--- config.mk ---
export PLATFORM = ihp-sg13g2
export DESIGN_NAME = alu_exec_unit
export DESIGN_NICKNAME = d
export VERILOG_FILES = /design/src/rtl/alu_exec_unit.sv
export SDC_FILE = /design/constraint.sdc
export NUM_CORES = 1
export LEC_CHECK = 0
export ABC_AREA = 1
export BUFFER_PORTS_ARGS = -buffer_cell sg13g2_buf_4
export CORE_UTILIZATION = 53
export DETAILED_ROUTE_END_ITERATION = 16
export PLACE_DENSITY_LB_ADDON = 0.05
export SYNTH_ARGS = -nofsm -noshare
export SYNTH_HDL_FRONTEND = slang
export SYNTH_SLANG_ARGS = --single-unit
export TNS_END_PERCENT = 1
--- constraint.sdc ---
create_clock -name clk -period 5.14 [get_ports clk]
set_input_delay 0.514 -clock clk [delete_from_list [all_inputs] [get_ports clk]]
set_output_delay 0.514 -clock clk [all_outputs]
set_load 0.02 [all_outputs]
--- src/rtl/alu_exec_unit.sv ---
// alu_exec_unit: sequential execute unit behind the ALU decoder.
// Single-cycle ADD/SUB/AND/OR/SLT/XOR; SLL/SRL are iterated one bit per cycle.
// Optional build macro ALU_FLAGS_EN adds registered Negative/Carry/Overflow outputs.
//
// state  | meaning
// IDLE   | waiting for an operation
// SHIFT  | iterative shift in progress
// DONE   | result held on the outputs until out_ready
module alu_exec_unit #(
  parameter int WIDTH = 32
) (
  input  logic             clk,
  input  logic             reset,
  input  logic             in_valid,
  output logic             in_ready,
  input  logic [WIDTH-1:0] SrcA,
  input  logic [WIDTH-1:0] SrcB,
  input  logic [2:0]       ALUControl,
  output logic             out_valid,
  input  logic             out_ready,
  output logic [WIDTH-1:0] ALUResult,
  output logic             Zero
`ifdef ALU_FLAGS_EN
  ,
  output logic             Negative,
  output logic             Carry,
  output logic             Overflow
`endif
);

  localparam int SHAMT_W = $clog2(WIDTH);

  typedef enum logic [1:0] {
    S_IDLE  = 2'd0,
    S_SHIFT = 2'd1,
    S_DONE  = 2'd2
  } state_t;

  state_t             state_q, state_d;
  logic [WIDTH-1:0]   result_q, result_d;
  logic               zero_q, zero_d;
  logic [WIDTH-1:0]   work_q, work_d;
  logic [SHAMT_W-1:0] cnt_q, cnt_d;
  logic               dir_q, dir_d;

  logic [WIDTH-1:0]   sum_w;
  logic [WIDTH-1:0]   diff_w;
  logic               sub_ovf;
  logic               slt_lt;
  logic [WIDTH-1:0]   op_res;
  logic [SHAMT_W-1:0] shamt;
  logic               is_shift;
  logic [WIDTH-1:0]   shift_step;
  logic               accept;

`ifdef ALU_FLAGS_EN
  logic neg_q, neg_d;
  logic carry_q, carry_d;
  logic ovf_q, ovf_d;
  logic add_ovf;
  logic add_carry;
  logic sub_carry;
  logic op_carry;
  logic op_ovf;
`endif

  assign in_ready  = (state_q == S_IDLE) || ((state_q == S_DONE) && out_ready);
  assign accept    = in_valid && in_ready;
  assign out_valid = (state_q == S_DONE);
  assign ALUResult = result_q;
  assign Zero      = zero_q;
`ifdef ALU_FLAGS_EN
  assign Negative  = neg_q;
  assign Carry     = carry_q;
  assign Overflow  = ovf_q;
`endif

  // Datapath for single-cycle ops; SLT corrects the diff sign with signed overflow.
  always_comb begin
    sum_w    = SrcA + SrcB;
    diff_w   = SrcA - SrcB;
    sub_ovf  = (SrcA[WIDTH-1] != SrcB[WIDTH-1]) && (diff_w[WIDTH-1] != SrcA[WIDTH-1]);
    slt_lt   = diff_w[WIDTH-1] ^ sub_ovf;
    shamt    = SrcB[SHAMT_W-1:0];
    is_shift = (ALUControl == 3'b100) || (ALUControl == 3'b111);
    op_res   = '0;
    case (ALUControl)
      3'b000:  op_res = sum_w;
      3'b001:  op_res = diff_w;
      3'b010:  op_res = SrcA & SrcB;
      3'b011:  op_res = SrcA | SrcB;
      3'b101:  op_res = {{(WIDTH-1){1'b0}}, slt_lt};
      3'b110:  op_res = SrcA ^ SrcB;
      default: op_res = SrcA;  // shift by zero passes A through
    endcase
  end

`ifdef ALU_FLAGS_EN
  // Flag generation: carry is NOT-borrow for SUB/SLT, zero for logic and shifts.
  always_comb begin
    add_ovf   = (SrcA[WIDTH-1] == SrcB[WIDTH-1]) && (sum_w[WIDTH-1] != SrcA[WIDTH-1]);
    add_carry = (sum_w < SrcA);
    sub_carry = (SrcA >= SrcB);
    op_carry  = 1'b0;
    op_ovf    = 1'b0;
    case (ALUControl)
      3'b000: begin
        op_carry = add_carry;
        op_ovf   = add_ovf;
      end
      3'b001, 3'b101: begin
        op_carry = sub_carry;
        op_ovf   = sub_ovf;
      end
      default: begin
        op_carry = 1'b0;
        op_ovf   = 1'b0;
      end
    endcase
  end
`endif

  assign shift_step = dir_q ? (work_q >> 1) : (work_q << 1);

  // Next-state and register-load logic for the three-state controller.
  always_comb begin
    state_d  = state_q;
    result_d = result_q;
    zero_d   = zero_q;
    work_d   = work_q;
    cnt_d    = cnt_q;
    dir_d    = dir_q;
`ifdef ALU_FLAGS_EN
    neg_d    = neg_q;
    carry_d  = carry_q;
    ovf_d    = ovf_q;
`endif
    case (state_q)
      S_SHIFT: begin
        work_d = shift_step;
        cnt_d  = cnt_q - SHAMT_W'(1);
        if (cnt_q == SHAMT_W'(1)) begin
          state_d  = S_DONE;
          result_d = shift_step;
          zero_d   = (shift_step == '0);
`ifdef ALU_FLAGS_EN
          neg_d    = shift_step[WIDTH-1];
          carry_d  = 1'b0;
          ovf_d    = 1'b0;
`endif
        end
      end
      S_IDLE, S_DONE: begin
        if (accept) begin
          if (is_shift && (shamt != '0)) begin
            state_d = S_SHIFT;
            work_d  = SrcA;
            cnt_d   = shamt;
            dir_d   = ALUControl[0];  // 100 = left, 111 = right
          end else begin
            state_d  = S_DONE;
            result_d = op_res;
            zero_d   = (op_res == '0);
`ifdef ALU_FLAGS_EN
            neg_d    = op_res[WIDTH-1];
            carry_d  = op_carry;
            ovf_d    = op_ovf;
`endif
          end
        end else if ((state_q == S_DONE) && out_ready) begin
          state_d = S_IDLE;
        end
      end
      default: state_d = S_IDLE;
    endcase
  end

  // State and datapath registers with synchronous reset.
  always_ff @(posedge clk) begin
    if (reset) begin
      state_q  <= S_IDLE;
      result_q <= '0;
      zero_q   <= 1'b0;
      work_q   <= '0;
      cnt_q    <= '0;
      dir_q    <= 1'b0;
`ifdef ALU_FLAGS_EN
      neg_q    <= 1'b0;
      carry_q  <= 1'b0;
      ovf_q    <= 1'b0;
`endif
    end else begin
      state_q  <= state_d;
      result_q <= result_d;
      zero_q   <= zero_d;
      work_q   <= work_d;
      cnt_q    <= cnt_d;
      dir_q    <= dir_d;
`ifdef ALU_FLAGS_EN
      neg_q    <= neg_d;
      carry_q  <= carry_d;
      ovf_q    <= ovf_d;
`endif
    end
  end

endmodule

==> reports/summary.txt, run 1 <==
Leakage: 593 nW
Fmax achieved: 0.284 GHz
dpl hpwl: 28.4 mm
final routed DRC violation total: 0
Setup Total Neg Slack: 0 ns
average size of a mapped cell: 10.8 um^2
crit path DAT: 3.69 ns
post-synth design cell area: 13,600 um^2
reg2reg start: state_q[0]$_SDFFE_PP0P_
CP dominant cell by count: nand2_1
Synth top cells by count: nor2_1 (177), o21ai_1 (172), nand2_1 (165)
Starting Density: 55.0%
worst hold path type: register to register
register share of total power: 42.6%
Syn Inst Count: 1,252
worst r2r path cells: 26
WP buf/inv: 4
leading cell type by number of instances after synthesis: nor2_1
Hold Crit Depth: 2
Core Box Area: 24,700 um^2
CTS clk-pin slew, worst paths: 0.03 ns
switching power: 0.558 mW
CTS Hold Bufs: 0
nets@finish: 1,535
cell internal pwr: 1.52 mW
CP peak stage delay: 0.27 ns
CTS tree: built
DR vias/cell: 6.04
top cell type's share of synthesized area: 26.3%
CTS Buf Count: 17
RSZ-0062 raised after global routing: false
Worst Tran Pin Value: 0.443 ns
crit path max-delay cell type: nand2_1
antenna fix cells: 0
Finished Core Util: 66.9%
global-route wire length before repair: 55.4 mm
grt ovf: 0
wire length per cell: 23.6 um
initial antenna violation count: 0
sw frac: 26.9%
Die ar.: 38,100 um^2
CP Data Required Time: 5.31 ns
Max Transition Viols Final: 0
# resized after CTS: 0
Initial DRC Count: 625
WHS Endpoint: ALUResult[24]$_SDFFE_PP0P_
clock share of power: 32.7%
I/O Pins: 106
Synth area leaders: dfrbpq_1 (26%), o21ai_1 (11%), a21oi_1 (11%), nor2_1 (9.5%), nand2_1 (8.8%)
drt first pass iters: 5
#FFs+latches synth: 73
reg2reg setup slack: 2.40 ns
WHS: 0.304 ns
Die Ht: 195 um
failing checks: fanout limit
Sink Count: 73
worst skew pair latency: 0.30 ns
Setup Viol. Count Final: 0
Well Taps: 0
Critical Path Fanout Max: 8
VDD IR max: 0.00783 V
Comb pwr share: 24.7%
GPL Wtd Cong: 0.525
Post-DRT Antenna Nets: 0
area grow syn2layout: 21.6%
start point of the worst min-delay path: ALUResult[24]$_SDFFE_PP0P_
I/O Buffers: 105
Cell Rows: 41
share of the yosys chip area belonging to registers: 26.3%
number of global-route vias before repair: 8,701
critical path class: input port to register
Setup Buffers After CTS: 0
Final Hold Fails: 0
outcome: complete, but fails checks
total track usage: 12.2%
CTS H-tree depth: 4
share of layout cells above drive strength 1: 14.6%
Syn. warnings: 1
Netlist cell types: 32
final period utilization: 68.4%
total of max-cap violations: 0
power per cell area: 126 nW/um^2
Rel. slew slack: 82.3%
final period demand of the worst path: 3.52 ns
largest net degree at the start of global routing: 17
Critical R2R Capture: Zero$_SDFFE_PP0P_
Root Buffer Master: buf_8
Die Wd: 195 um
delay-heaviest family, CP: simple AND/OR/NAND/NOR gates
drt total wl: 34.7 mm
routed via count: 8,879
critical path endpoint category: register
max-fanout violation count: 1
Startpoint Class: input port
Final Skew: 0.0105 ns
Top FF cell, synth: dfrbpq_1
CTS max path bufs: 2
Synth area leader: dfrbpq_1
[worst min-delay path, stage by stage, from the launching register on]
cell and delay [ns]:
dfrbpq_1 0.17, nand2_1 0.04, a21oi_1 0.06
[power by group through the flow]
stage | Sequential (mW) | Clock (mW) | Combinational [mW]
2_1_floorplan | 0.899 | 0 | 0.308
3_3_place_gp | 0.890 | 0 | 0.500
3_5_place_dp | 0.891 | 0 | 0.504
4_1_cts | 0.884 | 0.689 | 0.507
5_1_grt | 0.889 | 0.711 | 0.570
6_report | 0.884 | 0.679 | 0.512
[cells by family after synthesis]
family                 share of synthesized area [%]
flip-flops                                      26.3
buffers and inverters                           9.35
other                                         0.0534
multiplexers                                   0.267
AND/OR/NAND/NOR                                 34.8
XOR/XNOR                                        1.82
AO/OA/AOI/OAI                                   27.4
[area by class of cell]
cell class	count	area [um^2]
clock buffer	17	749
clock inverter	7	38.1
fill	1374	8190
inverter	141	769
multi-input combinational	971	8730
sequential	73	3580
tie	73	530
timing repair buffer	187	2120
[metrics by stage]
stage	std cells	worst slack, ns	total power [mW]	area (um^2)
finish	1469	1.62	2.08	16500
global route	1469	1.32	2.17	16500
CTS	1469	1.69	2.08	16500
detailed placement	1445	1.41	1.39	15700
global placement	1445	1.51	1.39	15700
floorplan	1324	2.03	1.21	14100
[sequential cells by signal (all words and copies together), names as in the netlist]
| register | count |
|---|---|
| cnt_q | 5 |
| work_q | 32 |
| ALUResult | 32 |
| dir_q | 1 |
| state_q | 2 |
| Zero | 1 |
[worst max-delay path by stage]
stage                     depth (start not counted)  slack, ns                 to     startpoint
after detailed placement                         32       1.41  Zero$_SDFFE_PP0P_  ALUControl[0]
after floorplan                                  37       2.03  Zero$_SDFFE_PP0P_        SrcB[1]
final                                            32       1.62  Zero$_SDFFE_PP0P_  ALUControl[0]
after global placement                           32       1.51  Zero$_SDFFE_PP0P_  ALUControl[0]
after global routing                             32       1.32  Zero$_SDFFE_PP0P_  ALUControl[0]
after CTS                                        32       1.69  Zero$_SDFFE_PP0P_  ALUControl[0]
[cells in the final DEF (no fill, tap or decap), types with 8 or more instances in the layout]
cell	instances
buf_1	82
nand2_1	165
nor2_2	9
dfrbpq_1	73
nand2_2	62
a221oi_1	10
nand2b_2	8
nand3_1	55
nand4_1	16
nor2_1	177
a21oi_2	9
nand2b_1	39
o21ai_1	172
a21o_1	9
a21oi_1	160
tiehi	73
inv_1	147
buf_4	105
buf_16	16
xnor2_1	15
a22oi_1	29
nor3_1	12
[metal layers]
layer	GRT usage, %	wire length, um	up-vias
Metal5	0	38	-
Metal4	0.589	2330	8
Metal3	19.1	15000	356
Metal2	30.6	17300	3955
Metal1	-	-	4560
No activity file was read; power rests on OpenSTA's default activity.
==> inputs of run 2 (changes only) <==
clock period = 3.4 ns   (was 5.14 ns; I/O delays follow)
==> run 2 against run 1 <==
  * The run still ends with fanout limit unresolved
  * Die area stayed put
  * Clock skew decreased by 0.0046 ns
  * Cell area up 0.41%
  * Critical path depth is 2 higher
  * Routed wire length rose by 0.22%
  * First-iteration DRC count rose by 2.7%
  * Critical endpoint unchanged
  * Largest cell class unchanged
  * Highest routed layer unchanged
==> reports/summary.txt, run 2 (synthesis results as in run 1) <==
Place WS: 0.0289 ns
Root Buffer Master: buf_8
share of layout cells above drive strength 1: 14.5%
# resized after CTS: 0
total track usage: 12.1%
dpl hpwl: 28.5 mm
Core Box Area: 24,700 um^2
drt first pass iters: 5
Worst Tran Pin Value: 0.545 ns
failing checks: fanout limit
global-route wire length before repair: 55.0 mm
worst skew pair latency: 0.30 ns
largest net degree at the start of global routing: 17
total of max-cap violations: 0
Max Transition Viols Final: 0
initial antenna violation count: 0
area grow syn2layout: 22.1%
CTS max path bufs: 2
wire length per cell: 23.5 um
CP dominant cell by count: nand3_1
crit path max-delay cell type: nor4_1
Leakage: 579 nW
critical path class: input port to register
Final Skew: 0.00591 ns
placed cells: 1,453
nets@finish: 1,544
Well Taps: 0
GPL Wtd Cong: 0.557
Fmax achieved: 0.321 GHz
drt total wl: 34.8 mm
grt ovf: 0
Post-DRT Antenna Nets: 0
commonest non-fill, non-tap cell in the layout: nor2_1
Detail Route Metal4 WL: 2.40 mm
Starting Density: 55.0%
WHS: 0.186 ns
outcome: complete, but fails checks
CTS H-tree depth: 4
final period demand of the worst path: 3.11 ns
post-route setup slack: 0.289 ns
reg2reg start: state_q[0]$_SDFFE_PP0P_
Layout Cells excl Fill: 1,478
Metal2 wire length: 17.4 mm
critical path endpoint category: register
I/O Buffers: 105
Finished Core Util: 67.1%
start point of the worst min-delay path: reset
Final Hold Fails: 0
most frequent cells in the layout: nor2_1 (177), o21ai_1 (172), nand2_1 (165), a21oi_1 (160), inv_1 (147)
Die ar.: 38,100 um^2
worst r2r path cells: 26
CTS tree: built
routed via count: 8,876
Critical R2R Capture: Zero$_SDFFE_PP0P_
max-fanout violation count: 1
Routed Metal3 length: 14.9 mm
CP Data Required Time: 3.58 ns
VDD IR max: 0.00500 V
Rel. slew slack: 78.3%
Cell Rows: 41
CTS Hold Bufs: 0
final period utilization: 91.5%
Hold Crit Depth: 2
Sink Count: 73
Startpoint Class: input port
CTS Buf Count: 17
Die Ht: 195 um
Die Wd: 195 um
Fillers: 1,430
CP peak stage delay: 0.17 ns
number of global-route vias before repair: 8,631
Critical Path Fanout Max: 7
Setup Total Neg Slack: 0 ns
Initial DRC Count: 642
WHS Endpoint: ALUResult[28]$_SDFFE_PP0P_
crit path DAT: 3.29 ns
Setup Viol. Count Final: 0
antenna fix cells: 0
final routed DRC violation total: 0
power per cell area: 189 nW/um^2
CTS clk-pin slew, worst paths: 0.03 ns
worst hold path type: input port to register
DR vias/cell: 6.01
RSZ-0062 raised after global routing: false
reg2reg setup slack: 0.64 ns
I/O Pins: 106
## run 2: cell type report
| cell class | instances | area, um^2 | share of cell area [%] |
|---|---|---|---|
| clock buffer | 17 | 749 | 4.52 |
| sequential | 73 | 3580 | 21.6 |
| tie | 73 | 530 | 3.20 |
| multi-input combinational | 971 | 8730 | 52.7 |
| inverter | 141 | 769 | 4.64 |
| timing repair buffer | 196 | 2190 | 13.2 |
| clock inverter | 7 | 38.1 | 0.230 |
## run 2: critical path, delay by kind of cell
kind	cells	cell delay (ns)
and+or+nand+nor	28	2.24
xor gates and xnor gates	1	0.16
buffers and inverters	1	0.09
AOI/OAI and AO/OA	4	0.42
## run 2: per-layer routing
layer / global-route usage, % / vias to the layer above / part of all wire, %
Metal1: - / 4578 / -
Metal2: 30.9 / 3938 / 50
Metal3: 18.5 / 352 / 43
Metal4: 0.508 / 8 / 6.9
Metal5: 0 / - / 0.21
## run 2: power breakdown
group | switching [mW] | internal, mW | total, mW
Sequential | 0.0438 | 1.29 | 1.34
Combinational | 0.482 | 0.294 | 0.776
Clock | 0.318 | 0.710 | 1.03
Total | 0.843 | 2.30 | 3.14
## run 2: worst max path at each step
stage / to / from / slack, ns
finish: Zero$_SDFFE_PP0P_ / SrcB[1] / 0.29
floorplan: Zero$_SDFFE_PP0P_ / SrcB[1] / 0.46
global placement: Zero$_SDFFE_PP0P_ / SrcB[1] / 0.08
global route: Zero$_SDFFE_PP0P_ / SrcB[1] / 0.01
detailed placement: Zero$_SDFFE_PP0P_ / SrcB[1] / 0.03
CTS: Zero$_SDFFE_PP0P_ / SrcB[1] / 0.32
## run 2: per-stage QoR
stage,total power [mW],instance area (um^2)
after floorplan,1.83,14100
after global placement,2.10,15800
after detailed placement,2.11,15800
after CTS,3.14,16600
after global routing,3.27,16600
final,3.14,16600
## run 2: what timing repair did
action / 4_1_cts / 5_1_grt
endpoints found under the setup margin: 0 / 1
endpoints found under the hold margin: 0 / 0
setup buffers: 0 / 1
==> inputs of run 3 (changes only) <==
CELL_PAD_IN_SITES_DETAIL_PLACEMENT = 0   (was not set)
CELL_PAD_IN_SITES_GLOBAL_PLACEMENT = 1   (was not set)
CORE_UTILIZATION = 45   (was 53)
==> run 3 against run 2 <==
  * The flow still finishes with violations (fanout limit)
  * Combinational power rose by 0.8%
  * Non-clock buffer count rose by 18
  * Total power rose by 0.45%
  * Core utilization fell by 10 points
  * Clock power barely moved
  * Cell area rose by 1.2%
  * Register-to-register slack improved by 0.03 ns
  * Global-route usage fell by 1.1 points
  * Final cell count rose by 1.2%
  * Sequential power barely moved
  * Clock-buffer cell count did not move
  * Critical path type unchanged
==> reports/summary.txt, run 3 (synthesis results as in run 1) <==
Fmax achieved: 0.320 GHz
CTS clk-pin slew, worst paths: 0.03 ns
most frequent cells in the layout: nor2_1 (175), o21ai_1 (172), nand2_1 (165), a21oi_1 (160), inv_1 (147)
Cell Rows: 45
final routed DRC violation total: 0
outcome: complete, but fails checks
Setup Viol. Count Final: 0
design area: 16,800 um^2
CTS tree: built
Die Wd: 209 um
CTS Hold Bufs: 0
worst r2r path cells: 26
VDD IR max: 0.0111 V
Die ar.: 43,600 um^2
crit path max-delay cell type: o21ai_1
crit path DAT: 3.30 ns
delay-heaviest family, CP: simple AND/OR/NAND/NOR gates
CP dominant cell by count: nand2_2
Sink Count: 73
Worst Tran Pin Value: 0.553 ns
Metal2 wire length: 17.7 mm
CP peak stage delay: 0.18 ns
CTS max path bufs: 2
routed via count: 8,833
Setup Total Neg Slack: 0 ns
cell depth of the worst setup path: 37
Die Ht: 209 um
total track usage: 11.0%
number of global-route vias before repair: 8,803
GPL Wtd Cong: 0.496
CTS H-tree depth: 4
Detail Route Metal4 WL: 1.62 mm
failing checks: fanout limit
Leakage: 858 nW
Root Buffer Master: buf_8
WP buf/inv: 1
area grow syn2layout: 23.5%
Critical R2R Capture: Zero$_SDFFE_PP0P_
Routed Metal3 length: 16.3 mm
Initial DRC Count: 490
Startpoint Class: input port
initial antenna violation count: 0
critical path class: input port to register
Starting Density: 46.1%
max-fanout violation count: 1
Core Box Area: 29,500 um^2
Fillers: 1,857
Rel. slew slack: 78.0%
I/O Buffers: 105
global-route wire length before repair: 55.1 mm
Final Skew: 0.00321 ns
final period utilization: 92.0%
placed cells: 1,457
nets@finish: 1,562
CP Data Required Time: 3.57 ns
total of max-cap violations: 0
commonest non-fill, non-tap cell in the layout: nor2_1
Critical Path Fanout Max: 5
final period demand of the worst path: 3.13 ns
Max Transition Viols Final: 0
share of layout cells above drive strength 1: 14.7%
drt first pass iters: 5
Placed Area: 15,800 um^2
reg2reg start: state_q[0]$_SDFFE_PP0P_
reg2reg setup slack: 0.67 ns
Post-DRT Antenna Nets: 0
critical path endpoint category: register
wire length per cell: 23.8 um
DR vias/cell: 5.90
worst hold path type: input port to register
largest net degree at the start of global routing: 17
Worst setup startpoint: SrcA[1]
drt total wl: 35.6 mm
Well Taps: 0
worst skew pair latency: 0.30 ns
CTS Buf Count: 17
Worst Setup EP: Zero$_SDFFE_PP0P_
dpl hpwl: 29.1 mm
Layout Cells excl Fill: 1,496
antenna fix cells: 0
grt ovf: 0
Final Hold Fails: 0
power per cell area: 188 nW/um^2
I/O Pins: 106
==> run 3: how the worst min path moves through the flow <==
| stage | end | depth (start not counted) | from |
|---|---|---|---|
| CTS | ALUResult[28]$_SDFFE_PP0P_ | 2 | reset |
| global placement | cnt_q[2]$_SDFFE_PP0P_ | 2 | cnt_q[2]$_SDFFE_PP0P_ |
| detailed placement | ALUResult[13]$_SDFFE_PP0P_ | 2 | ALUResult[13]$_SDFFE_PP0P_ |
| finish | ALUResult[28]$_SDFFE_PP0P_ | 2 | reset |
| global route | ALUResult[28]$_SDFFE_PP0P_ | 2 | reset |
| floorplan | cnt_q[2]$_SDFFE_PP0P_ | 2 | cnt_q[2]$_SDFFE_PP0P_ |
==> run 3: per-layer routing <==
metal   track usage, %  share of wire [%]  vias to the layer above
Metal1               -                  -                     4616
Metal3            18.2                 46                      218
Metal4               0                4.6                        2
Metal2            26.5                 50                     3997
Metal5               0              0.037                        -
==> run 3: worst register-to-register path, stage by stage (launching register included) <==
cell      delay, ns
dfrbpq_1       0.22
a221oi_1       0.11
nand4_1        0.16
nor4_1         0.20
nand2_1        0.10
nor2_1         0.10
nand2_1        0.08
nor4_2         0.15
nand3_1        0.11
nor2_1         0.09
nand2_1        0.06
nor2_1         0.06
nand3_1        0.12
nor3_2         0.09
nand2_1        0.09
nor2_2         0.08
nand4_1        0.10
nor2_1         0.07
nand3_1        0.10
nor2_2         0.07
nand2b_2       0.05
nor2_2         0.07
nand2_2        0.05
nor2_2         0.04
nor2b_2        0.11
nand2_2        0.06
a21oi_2        0.06
==> run 3: per-stage QoR <==
stage / power (mW) / utilization [%] / setup slack (ns) / hold slack, ns
6_report: 3.15 / 56.9 / 0.271 / 0.183
5_1_grt: 3.30 / 56.9 / -0.0177 / 0.158
4_1_cts: 3.16 / 56.3 / 0.223 / 0.164
3_5_place_dp: 2.11 / 53.7 / -0.0844 / 0.302
3_3_place_gp: 2.11 / 53.7 / -0.0368 / 0.300
2_1_floorplan: 1.83 / - / 0.459 / 0.281
==> run 3: final cells by class <==
type	count	area, um^2	share of cell area [%]
clock inverters	7	38.1	0.227
tie cells	73	530	3.16
multi-input cells	971	8750	52.2
inverters	141	769	4.59
repair buffers	214	2360	14.1
flip-flops and latches	73	3580	21.3
clock buffers	17	749	4.47
==> run 3: timing repair <==
item / 4_1_cts / 5_1_grt
setup buffers: 0 / 15
hold endpoints to repair: 0 / 0
endpoints found under the setup margin: 0 / 5
resized for setup: 0 / 7
==> run 3: report_power, final <==
group          switching (mW)  total (mW)  internal [mW]
logic                   0.480       0.782          0.302
registers              0.0430        1.33           1.29
clock network           0.326        1.04          0.710
total                   0.849        3.15           2.30
